==> src/rtl/bit_sample_engine.sv <==
`default_nettype none
// ============================================================================
//  Module   : bit_sample_engine
//  Purpose  : Oversampling asynchronous serial receiver. The line is
//             synchronised, each bit is resolved by a 2-of-3 majority vote
//             around mid-bit, and a completed frame is reported with a
//             one-clock dataValid pulse. Error flags are held until the next
//             frame completes.
//  Ports    : clk          - clock, all state updates on the rising edge
//             rst_n        - synchronous active-low reset
//             sampleTick   - oversample strobe, one clk wide
//             serialIn     - asynchronous serial line, idles high
//             dataOut      - last received word (LSB first on the line)
//             dataValid    - one-clk pulse marking a completed frame
//             parityError  - parity mismatch of the last frame
//             framingError - stop bit sampled low in the last frame
//             busy         - receiver is not idle
//  Revision : 1.0 - initial release
// ============================================================================
module bit_sample_engine #(
    parameter int OVERSAMPLE  = 16,
    parameter int DATA_BITS   = 8,
    parameter int PARITY_MODE = 0
) (
    input  logic                 clk,
    input  logic                 rst_n,
    input  logic                 sampleTick,
    input  logic                 serialIn,
    output logic [DATA_BITS-1:0] dataOut,
    output logic                 dataValid,
    output logic                 parityError,
    output logic                 framingError,
    output logic                 busy
);

    localparam int CNT_W = $clog2(OVERSAMPLE);
    localparam int BIT_W = $clog2(DATA_BITS);
    localparam int MID   = OVERSAMPLE / 2;

    localparam logic [CNT_W-1:0] C_CNT_MIDM1 = CNT_W'(MID - 1);
    localparam logic [CNT_W-1:0] C_CNT_MID   = CNT_W'(MID);
    localparam logic [CNT_W-1:0] C_CNT_MIDP1 = CNT_W'(MID + 1);
    localparam logic [CNT_W-1:0] C_CNT_LAST  = CNT_W'(OVERSAMPLE - 1);
    localparam logic [BIT_W-1:0] C_BIT_LAST  = BIT_W'(DATA_BITS - 1);

    localparam logic [2:0] S_IDLE   = 3'd0;
    localparam logic [2:0] S_START  = 3'd1;
    localparam logic [2:0] S_DATA   = 3'd2;
    localparam logic [2:0] S_PARITY = 3'd3;
    localparam logic [2:0] S_STOP   = 3'd4;
    localparam logic [2:0] S_BREAK  = 3'd5;

    logic                 sync1_q, lineS_q;
    logic [2:0]           state_q, state_d;
    logic [CNT_W-1:0]     cnt_q, cnt_d;
    logic [BIT_W-1:0]     bitIdx_q, bitIdx_d;
    logic [1:0]           samp_q, samp_d;     // [1] = sample at MID-1, [0] = at MID
    logic [DATA_BITS-1:0] shift_q, shift_d;
    logic                 parBit_q, parBit_d;
    logic [DATA_BITS-1:0] dataOut_q, dataOut_d;
    logic                 dataValid_q, dataValid_d;
    logic                 parErr_q, parErr_d;
    logic                 frmErr_q, frmErr_d;

    logic                 w_maj;
    logic                 w_xor;
    logic                 w_par_err;
    logic [CNT_W-1:0]     w_cnt_next;

    // The third vote is the live synchronised line at cnt = MID+1.
    assign w_maj = (samp_q[1] & samp_q[0]) | (samp_q[1] & lineS_q) | (samp_q[0] & lineS_q);
    assign w_cnt_next = (cnt_q == C_CNT_LAST) ? '0 : cnt_q + CNT_W'(1);
    assign w_xor = ^{shift_q, parBit_q};

    always_comb begin
        w_par_err = 1'b0;
        if (PARITY_MODE == 1) begin
            w_par_err = w_xor;
        end else if (PARITY_MODE == 2) begin
            w_par_err = ~w_xor;
        end
    end

    always_comb begin
        state_d     = state_q;
        cnt_d       = cnt_q;
        bitIdx_d    = bitIdx_q;
        samp_d      = samp_q;
        shift_d     = shift_q;
        parBit_d    = parBit_q;
        dataOut_d   = dataOut_q;
        dataValid_d = 1'b0;
        parErr_d    = parErr_q;
        frmErr_d    = frmErr_q;

        if (sampleTick) begin
            case (state_q)
                S_IDLE: begin
                    if (!lineS_q) begin
                        state_d = S_START;
                        cnt_d   = '0;
                    end
                end
                S_BREAK: begin
                    if (lineS_q) begin
                        state_d = S_IDLE;
                        cnt_d   = '0;
                    end
                end
                S_START, S_DATA, S_PARITY, S_STOP: begin
                    cnt_d = w_cnt_next;
                    if (cnt_q == C_CNT_MIDM1) samp_d[1] = lineS_q;
                    if (cnt_q == C_CNT_MID)   samp_d[0] = lineS_q;

                    case (state_q)
                        S_START: begin
                            if (cnt_q == C_CNT_MIDP1 && w_maj) begin
                                // Start bit did not survive the vote: treat as a glitch.
                                state_d = S_IDLE;
                                cnt_d   = '0;
                            end else if (cnt_q == C_CNT_LAST) begin
                                state_d  = S_DATA;
                                bitIdx_d = '0;
                            end
                        end
                        S_DATA: begin
                            if (cnt_q == C_CNT_MIDP1) begin
                                shift_d = {w_maj, shift_q[DATA_BITS-1:1]};
                            end
                            if (cnt_q == C_CNT_LAST) begin
                                if (bitIdx_q == C_BIT_LAST) begin
                                    bitIdx_d = '0;
                                    state_d  = (PARITY_MODE != 0) ? S_PARITY : S_STOP;
                                end else begin
                                    bitIdx_d = bitIdx_q + BIT_W'(1);
                                end
                            end
                        end
                        S_PARITY: begin
                            if (cnt_q == C_CNT_MIDP1) parBit_d = w_maj;
                            if (cnt_q == C_CNT_LAST)  state_d  = S_STOP;
                        end
                        default: begin // S_STOP
                            if (cnt_q == C_CNT_MIDP1) begin
                                // Report at mid-stop so the next start edge is never missed.
                                dataOut_d   = shift_q;
                                parErr_d    = w_par_err;
                                frmErr_d    = ~w_maj;
                                dataValid_d = 1'b1;
                                cnt_d       = '0;
                                state_d     = (!w_maj && shift_q == '0) ? S_BREAK : S_IDLE;
                            end
                        end
                    endcase
                end
                default: begin
                    state_d = S_IDLE;
                    cnt_d   = '0;
                end
            endcase
        end
    end

    always_ff @(posedge clk) begin
        if (!rst_n) begin
            sync1_q     <= 1'b1;
            lineS_q     <= 1'b1;
            state_q     <= S_IDLE;
            cnt_q       <= '0;
            bitIdx_q    <= '0;
            samp_q      <= '0;
            shift_q     <= '0;
            parBit_q    <= 1'b0;
            dataOut_q   <= '0;
            dataValid_q <= 1'b0;
            parErr_q    <= 1'b0;
            frmErr_q    <= 1'b0;
        end else begin
            sync1_q     <= serialIn;
            lineS_q     <= sync1_q;
            state_q     <= state_d;
            cnt_q       <= cnt_d;
            bitIdx_q    <= bitIdx_d;
            samp_q      <= samp_d;
            shift_q     <= shift_d;
            parBit_q    <= parBit_d;
            dataOut_q   <= dataOut_d;
            dataValid_q <= dataValid_d;
            parErr_q    <= parErr_d;
            frmErr_q    <= frmErr_d;
        end
    end

    assign dataOut      = dataOut_q;
    assign dataValid    = dataValid_q;
    assign parityError  = parErr_q;
    assign framingError = frmErr_q;
    assign busy         = (state_q != S_IDLE);

endmodule
`default_nettype wire

==> config.mk <==
export PLATFORM = asap7
export DESIGN_NAME = bit_sample_engine
export DESIGN_NICKNAME = d
export VERILOG_FILES = /design/src/rtl/bit_sample_engine.sv
export SDC_FILE = /design/constraint.sdc
export NUM_CORES = 1
export LEC_CHECK = 0
export CORE_UTILIZATION = 40
export CORNER = TC
export CTS_CLUSTER_DIAMETER = 20
export CTS_CLUSTER_SIZE = 40
export DETAILED_ROUTE_END_ITERATION = 10
export DONT_BUFFER_PORTS = 1
export GPL_TIMING_DRIVEN = 0
export REMOVE_ABC_BUFFERS = 1
export SETUP_SLACK_MARGIN = 40.0
export SLEW_MARGIN = 20
export SYNTH_ARGS = -nofsm -noshare
export SYNTH_HDL_FRONTEND = slang
export SYNTH_SLANG_ARGS = --single-unit
==> constraint.sdc <==
# times in ps, capacitances in fF
create_clock -name clk -period 260 [get_ports clk]
set_input_delay 52 -clock clk [delete_from_list [all_inputs] [get_ports clk]]
set_output_delay 52 -clock clk [all_outputs]
set_load 3 [all_outputs]
==> results of run 1 <==
## worst max-delay path, stage by stage, from the launching register on
cell and delay, ps:
DFFHQNx1 69, NAND2x1 19, OR3x1 45, OR5x2 60, BUFx6f 27, NAND2x1 13, OA211x2 28
## what timing repair did
item	4_1_cts	5_1_grt
setup endpoints to repair	31	31
pin swaps	18	17
setup buffers	24	5
endpoints found under the hold margin	8	1
gates cloned	0	2
resized for setup	17	12
hold buffers	1	1
## cells by family after synthesis
group	count (synthesis)	synth area share (%)
AOI/OAI and AO/OA	44	21.0
xor gates and xnor gates	2	1.41
adders and majority gates	1	0.550
buffers and inverters	44	11.2
DFF	32	39.1
other	1	0.183
and+or+nand+nor	69	26.6
## registers in the layout, summed over array words and instances, names as in the netlist
name / count
dataOut: 8
shift_q: 8
cnt_q: 4
bitIdx_q: 3
state_q: 3
samp_q: 2
dataValid: 1
framingError: 1
lineS_q: 1
sync1_q: 1
## through the flow
step           hold WS, ps  power [uW]
2_1_floorplan         45.1         180
3_3_place_gp          46.3         183
3_5_place_dp          46.4         183
4_1_cts              0.708         281
5_1_grt               4.64         290
6_report              10.1         284
## path summary, 6_finish.rpt
check	from	endpoint	slack (ps)	depth (start not counted)
worst min-delay path	rst_n	bitIdx_q[0]	10	1
worst max-delay path	cnt_q[1]	shift_q[5]	-14	6
worst max register to register	cnt_q[1]	shift_q[5]	-14	6
worst min register to register	sync1_q	lineS_q	46	1
## metal layers
layer  vias up  GRT usage (%)
M7           -              0
M5           0           2.33
M2         910           12.4
M4          19           1.90
M1         702              -
M6           0              0
M3          75           11.2
## cells in the final DEF (no fill, tap or decap), types with 8 or more instances in the layout
cell	count
OA21x2	12
AND3x1	9
BUFx3	21
INVx1	27
DFFHQNx1	28
OA211x2	22
AND4x1	8
NAND2x1	23
BUFx6f	8
BUFx2	10
## cell type report
class | instances | area [um2] | share of cell area, %
Tap cell | 56 | 1.63 | 5.65
Clock inverter | 1 | 0.0729 | 0.252
Tie cell | 1 | 0.0437 | 0.151
Inverter | 32 | 1.49 | 5.14
Sequential cell | 32 | 9.39 | 32.5
Timing Repair Buffer | 33 | 3.30 | 11.4
Clock buffer | 7 | 0.642 | 2.22
Multi-Input combinational cell | 116 | 12.4 | 42.7
## power groups by stage
stage / Clock [uW] / Sequential [uW] / Combinational [uW]
6_report: 92.4 / 150 / 41.9
5_1_grt: 96.8 / 150 / 43.3
4_1_cts: 93.2 / 149 / 38.4
3_5_place_dp: 0 / 157 / 25.8
3_3_place_gp: 0 / 157 / 25.6
2_1_floorplan: 0 / 157 / 23.8
==> metrics.md, run 1 <==
| Metric | Value |
|---|---|
| Min Tclk post-route | between 200 and 300 ps |
| Clk sinks | 32 |
| DRC Markers | 0 |
| Pwr/cell area | 9810 nW/um2 |
| Initial Util | 41.1% |
| Clock Tree Buf Depth | 2 |
| Static Leak | between 0.03 and 0.04 uW |
| Antenna Violating Nets Remaining | 0 |
| Final setup viols | 19 |
| Hold Fails Final Rpt | 0 |
| Fin util | between 40% and 50% |
| Share of layout cells above drive strength 1 | a little under half |
| Seq/Total Area, Yosys | roughly two fifths |
| Yosys warns | 1 |
| Logic pwr share | between 10 and 15% |
| Worst Path Class, Setup | register to register |
| Synth cell count leaders | DFFHQNx1 (32), INVx1 (32), NAND2x1 (30) |
| Switching Share | a little over a quarter |
| Area grow syn2layout | 21.3% |
| Crit end category | register |
| Via-per-instance ratio | between 6 and 7 |
| Row count | 28 |
| VDD IR max | 2370 uV |
| Post-place setup slack | -64.4 ps |
| Gr usage total | 5.72% |
| Highest routed layer | M5 |
| H-tree Lvls | 2 |
| Area leader, netlist | DFFHQNx1 |
| Top FF cell, synth | DFFHQNx1 |
| Synthesized cell area | 23.9 um2 |
| Worst hold path type | input port to register |
| Status | finished, violations left |
| Part of the power in registers | a little over half |
| Clock transition at the registers of the reported paths | ~32 ps |
| Fillers | 310 |
| 1st-iter DRT viols | 39 |
| Routed length on M2 | 179 um |
| Setup ws final | -14.5 ps |
| Routed wl M4 | around 33 um |
| Vias in the first global route | 1615 |
| IO Port Bufs | 0 |
| Boundary Pins | 16 |
| TritonRoute pass-1 iters | 4 |
| Psw | around 74 uW |
| CP required | between 200 and 300 ps |
| Core ar. | between 50 and 60 um2 |
| Largest net degree at the start of global routing | 25 |
| Die height | ~9.7 um |
| Clock Power Share | between 30% and 40% |
| Async set or reset register ratio after synthesis | 0% |
| Final Cell Area | 28.9 um2 |
| Worst slew margin | roughly 82% |
| Int Pwr | around 210 uW |
| Diode count | 0 |
| Crit path max fanout | 8 |
| GPL Wtd Cong | between 0.4 and 0.5 |
| Period utilization | 106% |
| Total congestion overflow | 0 |
| CTS tree | done |
| Post-Route WL | roughly 450 um |
| Clock skew | approximately 4.2 ps |
| CTS Buf Count | 5 |
| Post-Layout Cell Count | approximately 280 |
| CP Data Arrival Time | 314 ps |
| Via count | roughly 1700 |
| Avg Inst Size Synth | 0.124 um2 |
| WL per Instance | between 1.5 and 2 um |
| Placed insts | 237 |
| Max Clock Freq | between 3000 and 4000 MHz |
| Startpoint Class | register |
| Worst Tran Pin Value | between 50 and 60 ps |
| DP HPWL | ~260 um |
| Die width | around 9.7 um |
| Top cell type's share of synthesized area | 39.1% |
| Root buf cell | BUFx2 |
| Failing checks | negative setup slack |
| Slew Limit Fails | 0 |
| Die ar. | between 90 and 100 um2 |
| Count of cell types in the netlist | 30 |
| M3 WL | 224 um |
| Final nets | between 200 and 250 |
| Total negative slack | -220 ps |
| First-pass GRT wire length | roughly 710 um |
| RSZ-0062 raised after global routing | true |
| Dominant cells by area after synthesis | DFFHQNx1 (39%), NAND2x1 (11%), OA211x2 (11%), INVx1 (5.9%), OA21x2 (5.1%) |
| Max Cap Viol | 0 |
| Yosys reg bits | 32 |
| Worst skew pair latency | about 52 ps |
| Placed inst area | 24.2 um2 |
| Synth Instances | 193 |
Power figures use the tool's default switching activity.
==> run 2, diff against run 1 <==
--- a/config.mk
+++ b/config.mk
@@ -5,13 +5,16 @@
 export SDC_FILE = /design/constraint.sdc
 export NUM_CORES = 1
 export LEC_CHECK = 0
+export ABC_CLOCK_PERIOD_IN_PS = 260
 export CORE_UTILIZATION = 40
 export CORNER = TC
+export CTS_BUF_LIST = BUFx16f_ASAP7_75t_R
 export CTS_CLUSTER_DIAMETER = 20
 export CTS_CLUSTER_SIZE = 40
 export DETAILED_ROUTE_END_ITERATION = 10
 export DONT_BUFFER_PORTS = 1
 export GPL_TIMING_DRIVEN = 0
+export RECOVER_POWER = 25
 export REMOVE_ABC_BUFFERS = 1
 export SETUP_SLACK_MARGIN = 40.0
 export SLEW_MARGIN = 20
==> metrics.md, run 2 (same netlist as run 1, synthesis figures left out) <==
| Metric | Value |
|---|---|
| Routed length on M2 | 184 um (+2.8%) |
| Vias in the first global route | 1623 (+0.50%) |
| Initial Util | 41.1% (unchanged) |
| Commonest non-fill, non-tap cell in the layout | INVx1 |
| Core ar. | 58.0 um2 (unchanged) |
| Status | finished, violations left |
| Hold_buf cts | 0 (-1) |
| Startpoint Class | register |
| CP Data Arrival Time | 296 ps (-18 ps) |
| Share of layout cells above drive strength 1 | 46.2% (-1.6 points) |
| M3 WL | 216 um (-3.6%) |
| Total congestion overflow | 0 (unchanged) |
| Clk sinks | 32 (unchanged) |
| Switching Share | 21.9% (-4.1 points) |
| Clock transition at the registers of the reported paths | 10 ps (-22 ps) |
| Root buf cell | BUFx16f |
| Pwr/cell area | 13100 nW/um2 (+34%) |
| CTS Buf Count | 5 (unchanged) |
| Die width | 9.72 um (unchanged) |
| Worst hold path type | input port to register |
| Int Pwr | 308 uW (+47%) |
| Clock skew | 2.74 ps (-1.49 ps) |
| Diode count | 0 (unchanged) |
| Commonest non-fill, non-tap cells in the layout | INVx1 (29), DFFHQNx1 (28), NAND2x1 (25), BUFx3 (23), OA211x2 (22) |
| Total negative slack | -141 ps (+79.4 ps) |
| Slew Limit Fails | 0 (unchanged) |
| First-pass GRT wire length | 722 um (+2.0%) |
| IO Port Bufs | 0 (unchanged) |
| Antenna Violating Nets Remaining | 0 (unchanged) |
| Final setup viols | 20 (+1) |
| Max Cap Viol | 0 (unchanged) |
| DP HPWL | 261 um (unchanged) |
| Row count | 28 (unchanged) |
| Final nets | 226 (+0.44%) |
| VDD IR max | 4640 uV (+96%) |
| Reg2reg end | shift_q[1] |
| Power consumption | 395 uW (+39%) |
| Via count | 1739 (+1.9%) |
| Worst skew pair latency | 40 ps (-11 ps) |
| Post-Layout Cell Count | 279 (+0.36%) |
| Crit end category | register |
| GPL Wtd Cong | 0.492 (unchanged) |
| Reg2reg setup slack | -10 ps (+5 ps) |
| Period utilization | 104% (-1.9 points) |
| R2R Path Start | cnt_q[1] |
| Critical Path Source | cnt_q[1] |
| Routed wl M4 | 29 um (-12%) |
| Die height | 9.72 um (unchanged) |
| Boundary Pins | 16 (unchanged) |
| Reg2Reg Depth | 6 (unchanged) |
| Hold Fails Final Rpt | 0 (unchanged) |
| CP required | 287 ps (-13 ps) |
| Gr usage total | 5.78% (+0.067 points) |
| Critical Path Sink | shift_q[1] |
| CTS tree | done |
| Via-per-instance ratio | 6.23 (+1.6%) |
| Worst Path Class, Setup | register to register |
| Placed insts | 237 (unchanged) |
| Failing checks | negative setup slack |
| Area grow syn2layout | 26.0% |
| Fillers | 299 (-3.5%) |
| Worst slew margin | 82.2% (about the same) |
| TritonRoute pass-1 iters | 3 (-1) |
| Setup ws final | -9.62 ps (+4.85 ps) |
| Largest net degree at the start of global routing | 32 (+28%) |
| Static Leak | 0.0345 uW (+7.3%) |
| Crit path max fanout | 8 (unchanged) |
| Post-Route WL | 445 um (-2.0%) |
| Clock Tree Buf Depth | 2 (unchanged) |
| RSZ-0062 raised after global routing | true |
| Max Clock Freq | 3710 MHz (+1.8%) |
| 1st-iter DRT viols | 33 (-15%) |
| Logic pwr share | 10.5% (-4.3 points) |
| Min Tclk post-route | 270 ps (-4.85 ps) |
| Psw | 86.6 uW (+17%) |
| WL per Instance | 1.59 um (-2.3%) |
| Clock Power Share | 50.8% (+18 points) |
| Die ar. | 94.5 um2 (unchanged) |
| Part of the power in registers | 38.7% (-14 points) |
| DRC Markers | 0 (unchanged) |
| Fin util | 51.9% (+2.0 points) |
| Worst Tran Pin Value | 56.9 ps (+0.119 ps) |
| H-tree Lvls | 2 (unchanged) |
-- run 2: how the worst min path moves through the flow --
stage,from,to,slack [ps],depth (start not counted)
after CTS,rst_n,lineS_q,7,1
final,rst_n,lineS_q,7,1
after global placement,sync1_q,lineS_q,46,1
after global routing,rst_n,lineS_q,7,1
after floorplan,sync1_q,lineS_q,45,1
after detailed placement,sync1_q,lineS_q,46,1
-- run 2: metrics by stage --
| step | cell area (um2) | worst slack, ps | hold slack (ps) |
|---|---|---|---|
| floorplan | 22.6 | -40.0 | 45.1 |
| global placement | 24.2 | -61.8 | 46.3 |
| detailed placement | 24.2 | -64.4 | 46.4 |
| CTS | 28.9 | -6.83 | 6.84 |
| global route | 30.1 | -14.7 | 7.13 |
| finish | 30.1 | -9.62 | 7.00 |
-- run 2: what timing repair did --
action / in CTS / in global routing
pin swaps: 21 / 18
gates resized for setup: 19 / 10
gates cloned: 1 / 1
endpoints found under the setup margin: 31 / 31
setup buffers: 24 / 8
-- run 2: worst max-delay path, stage by stage, from the launching register on --
cell      delay [ps]
DFFHQNx1          63
NAND2x1           19
OR3x1             44
OR5x2             61
BUFx6f            27
NAND2x1           13
OA211x2           27
-- run 2: routing by layer --
metal,global-route usage (%),part of all wire (%)
M3,11.4,49
M4,1.94,6.5
M7,0,0
M2,12.4,41
M6,0,0
M5,2.33,3.6
-- run 2: cell type report --
| class | count | area [um2] | area share, % |
|---|---|---|---|
| tie | 1 | 0.0437 | 0.145 |
| clock inverter | 3 | 0.175 | 0.582 |
| tap | 56 | 1.63 | 5.43 |
| inverter | 32 | 1.50 | 5.00 |
| clock buffer | 5 | 1.60 | 5.33 |
| sequential | 32 | 9.39 | 31.2 |
| multi-input combinational | 116 | 12.2 | 40.7 |
| timing repair buffer | 34 | 3.47 | 11.5 |
-- run 2: power by group through the flow --
| stage | sequential [uW] | combinational (uW) | clock (uW) |
|---|---|---|---|
| 3_5_place_dp | 157 | 25.8 | 0 |
| 4_1_cts | 153 | 38.1 | 201 |
| 5_1_grt | 153 | 42.8 | 206 |
| 3_3_place_gp | 157 | 25.6 | 0 |
| 2_1_floorplan | 157 | 23.8 | 0 |
| 6_report | 153 | 41.4 | 201 |
==> run 3, diff against run 2 <==
--- a/config.mk
+++ b/config.mk
@@ -5,7 +5,7 @@
 export SDC_FILE = /design/constraint.sdc
 export NUM_CORES = 1
 export LEC_CHECK = 0
-export ABC_CLOCK_PERIOD_IN_PS = 260
+export ABC_CLOCK_PERIOD_IN_PS = 290
 export CORE_UTILIZATION = 40
 export CORNER = TC
 export CTS_BUF_LIST = BUFx16f_ASAP7_75t_R
@@ -21,3 +21,4 @@
 export SYNTH_ARGS = -nofsm -noshare
 export SYNTH_HDL_FRONTEND = slang
 export SYNTH_SLANG_ARGS = --single-unit
+export TNS_END_PERCENT = 50
==> constraint.sdc (replaced) <==
# times in ps, capacitances in fF
create_clock -name clk -period 290 [get_ports clk]
set_input_delay 58 -clock clk [delete_from_list [all_inputs] [get_ports clk]]
set_output_delay 58 -clock clk [all_outputs]
set_load 3 [all_outputs]
==> metrics.md, run 3 (same netlist as run 1, synthesis figures left out) <==
| Metric | Value |
|---|---|
| Status | complete, no violations |
| Die ar. | 94.5 um2 (unchanged) |
| Family with the most delay on the worst path | simple AND/OR/NAND/NOR gates |
| Setup ws final | 20.5 ps (+30.2 ps) |
| Share of layout cells above drive strength 1 | 39.9% (-6.3 points) |
| Worst skew pair latency | 40 ps (about the same) |
| Gr usage total | 5.58% (-0.20 points) |
| Initial Util | 41.1% (unchanged) |
| Critical Path Source | cnt_q[1] |
| Startpoint Class | register |
| CTS tree | done |
| H-tree Lvls | 2 (unchanged) |
| Min Tclk post-route | 269 ps (-0.160 ps) |
| Worst Tran Pin Value | 56.3 ps (-0.662 ps) |
| Commonest non-fill, non-tap cells in the layout | INVx1 (31), NAND2x1 (30), DFFHQNx1 (28), OA211x2 (22), BUFx3 (20) |
| Die width | 9.72 um (unchanged) |
| Boundary Pins | 16 (unchanged) |
| Clock skew | 2.13 ps (-0.610 ps) |
| Buf/Inv on CP | 1 (unchanged) |
| Crit end category | register |
| First-pass GRT wire length | 695 um (-3.7%) |
| WL per Instance | 1.56 um (-2.3%) |
| 1st-iter DRT viols | 43 (+30%) |
| Area grow syn2layout | 18.9% |
| Via-per-instance ratio | 6.14 (-1.5%) |
| Commonest non-fill, non-tap cell in the layout | INVx1 |
| Static Leak | 0.0308 uW (-11%) |
| Vias in the first global route | 1588 (-2.2%) |
| CP required | 316 ps (+30 ps) |
| Post-place setup slack | -34.4 ps (+30.0 ps) |
| TritonRoute pass-1 iters | 4 (+1) |
| CTS Buf Count | 5 (unchanged) |
| Clock transition at the registers of the reported paths | 10 ps (about the same) |
| Largest net degree at the start of global routing | 32 (unchanged) |
| Slowest-stage cell, CP | DFFHQNx1 |
| CP Cell Sequence | NAND2x1 > OR3x1 > OR5x2 > BUFx6f > NAND2x1 > OA211x2 |
| Hold Fails Final Rpt | 0 (unchanged) |
| Crit path max fanout | 8 (unchanged) |
| Pwr/cell area | 12200 nW/um2 (-6.9%) |
| CP Data Arrival Time | 296 ps (about the same) |
| VDD IR max | 4200 uV (-9.5%) |
| RSZ-0062 raised after global routing | true |
| Diode count | 0 (unchanged) |
| Final Cell Area | 28.4 um2 (-5.6%) |
| Root buf cell | BUFx16f |
| Clk sinks | 32 (unchanged) |
| Die height | 9.72 um (unchanged) |
| IO Port Bufs | 0 (unchanged) |
| DRC Markers | 0 (unchanged) |
| R2R Path Start | cnt_q[1] |
| Worst hold path type | input port to register |
| Slew Limit Fails | 0 (unchanged) |
| Via count | 1652 (-5.0%) |
| Worst slew margin | 82.4% (+0.21 points) |
| Final setup viols | 0 (-100%) |
| Post-Route WL | 419 um (-5.8%) |
| FF/Latch Area | 9.39 um2 (unchanged) |
| Power consumption | 347 uW (-12%) |
| CP dominant cell by count | NAND2x1 |
| DP HPWL | 261 um (unchanged) |
| Multi-input gate area | 11.8 um2 (-3.3%) |
| Worst Path Class, Setup | register to register |
| Period utilization | 92.9% (-11 points) |
| Fillers | 306 (+2.3%) |
| Hold Path Origin | rst_n |
| GPL Wtd Cong | 0.492 (unchanged) |
| Clock Tree Buf Depth | 2 (unchanged) |
| CP peak stage delay | 62 ps (about the same) |
| Placed inst area | 24.2 um2 (unchanged) |
| Final nets | 216 (-4.4%) |
| Row count | 28 (unchanged) |
| Core ar. | 58.0 um2 (unchanged) |
| Antenna Violating Nets Remaining | 0 (unchanged) |
| Total congestion overflow | 0 (unchanged) |
| Max Clock Freq | 3710 MHz (about the same) |
| Max Cap Viol | 0 (unchanged) |
[run 3: cell types whose count changed in the layout (fill, tap and decap cells not counted), sizes merged]
cell	before	now
BUF	39	29
[run 3: layer usage]
metal	wire, um	vias up	track usage, %
M1	-	683	-
M2	175	879	12.1
M3	200	74	10.8
M4	27	16	1.90
M5	16	0	2.33
M6	0	0	0
M7	0	-	0
[run 3: area by class of cell]
cell class | count | area share, %
Tap cell | 56 | 5.76
Inverter | 32 | 5.04
Tie cell | 1 | 0.154
Clock buffer | 5 | 5.65
Multi-Input combinational cell | 116 | 41.7
Sequential cell | 32 | 33.1
Timing Repair Buffer | 24 | 7.97
Clock inverter | 3 | 0.617
[run 3: stage by stage]
step           hold WS [ps]  cells  TNS, ps  utilization (%)
3_3_place_gp           46.3    237     -444             41.8
3_5_place_dp           46.4    237     -471             41.8
4_1_cts                12.8    266        0             48.4
5_1_grt                13.2    269        0             48.9
2_1_floorplan          45.1    181    -34.9                -
6_report               14.1    269        0             48.9
[run 3: repair_timing]
action | in CTS | in global routing
endpoints found under the setup margin | 29 | 23
pin swaps | 9 | 7
gates resized for setup | 8 | 0
hold buffers | 0 | 0
setup buffers | 21 | 2
gates cloned | 0 | 1
[run 3: report_power, final]
group          total [uW]  internal (uW)  switching, uW
Sequential            137            135           1.79
Combinational        30.7           15.4           15.3
Clock                 179            122           57.9
Total                 347            272           75.0
[run 3: path summary, 6_finish.rpt]
path	slack (ps)	cells after the start	endpoint
worst min-delay path	14	1	lineS_q
worst max register to register	21	6	shift_q[5]
worst max-delay path	21	6	shift_q[5]
worst min register to register	46	1	lineS_q
[run 3: worst reg2reg max path, stage by stage (launching register included)]
cell      delay (ps)
DFFHQNx1          62
NAND2x1           19
OR3x1             45
OR5x2             61
BUFx6f            26
NAND2x1           16
OA211x2           28
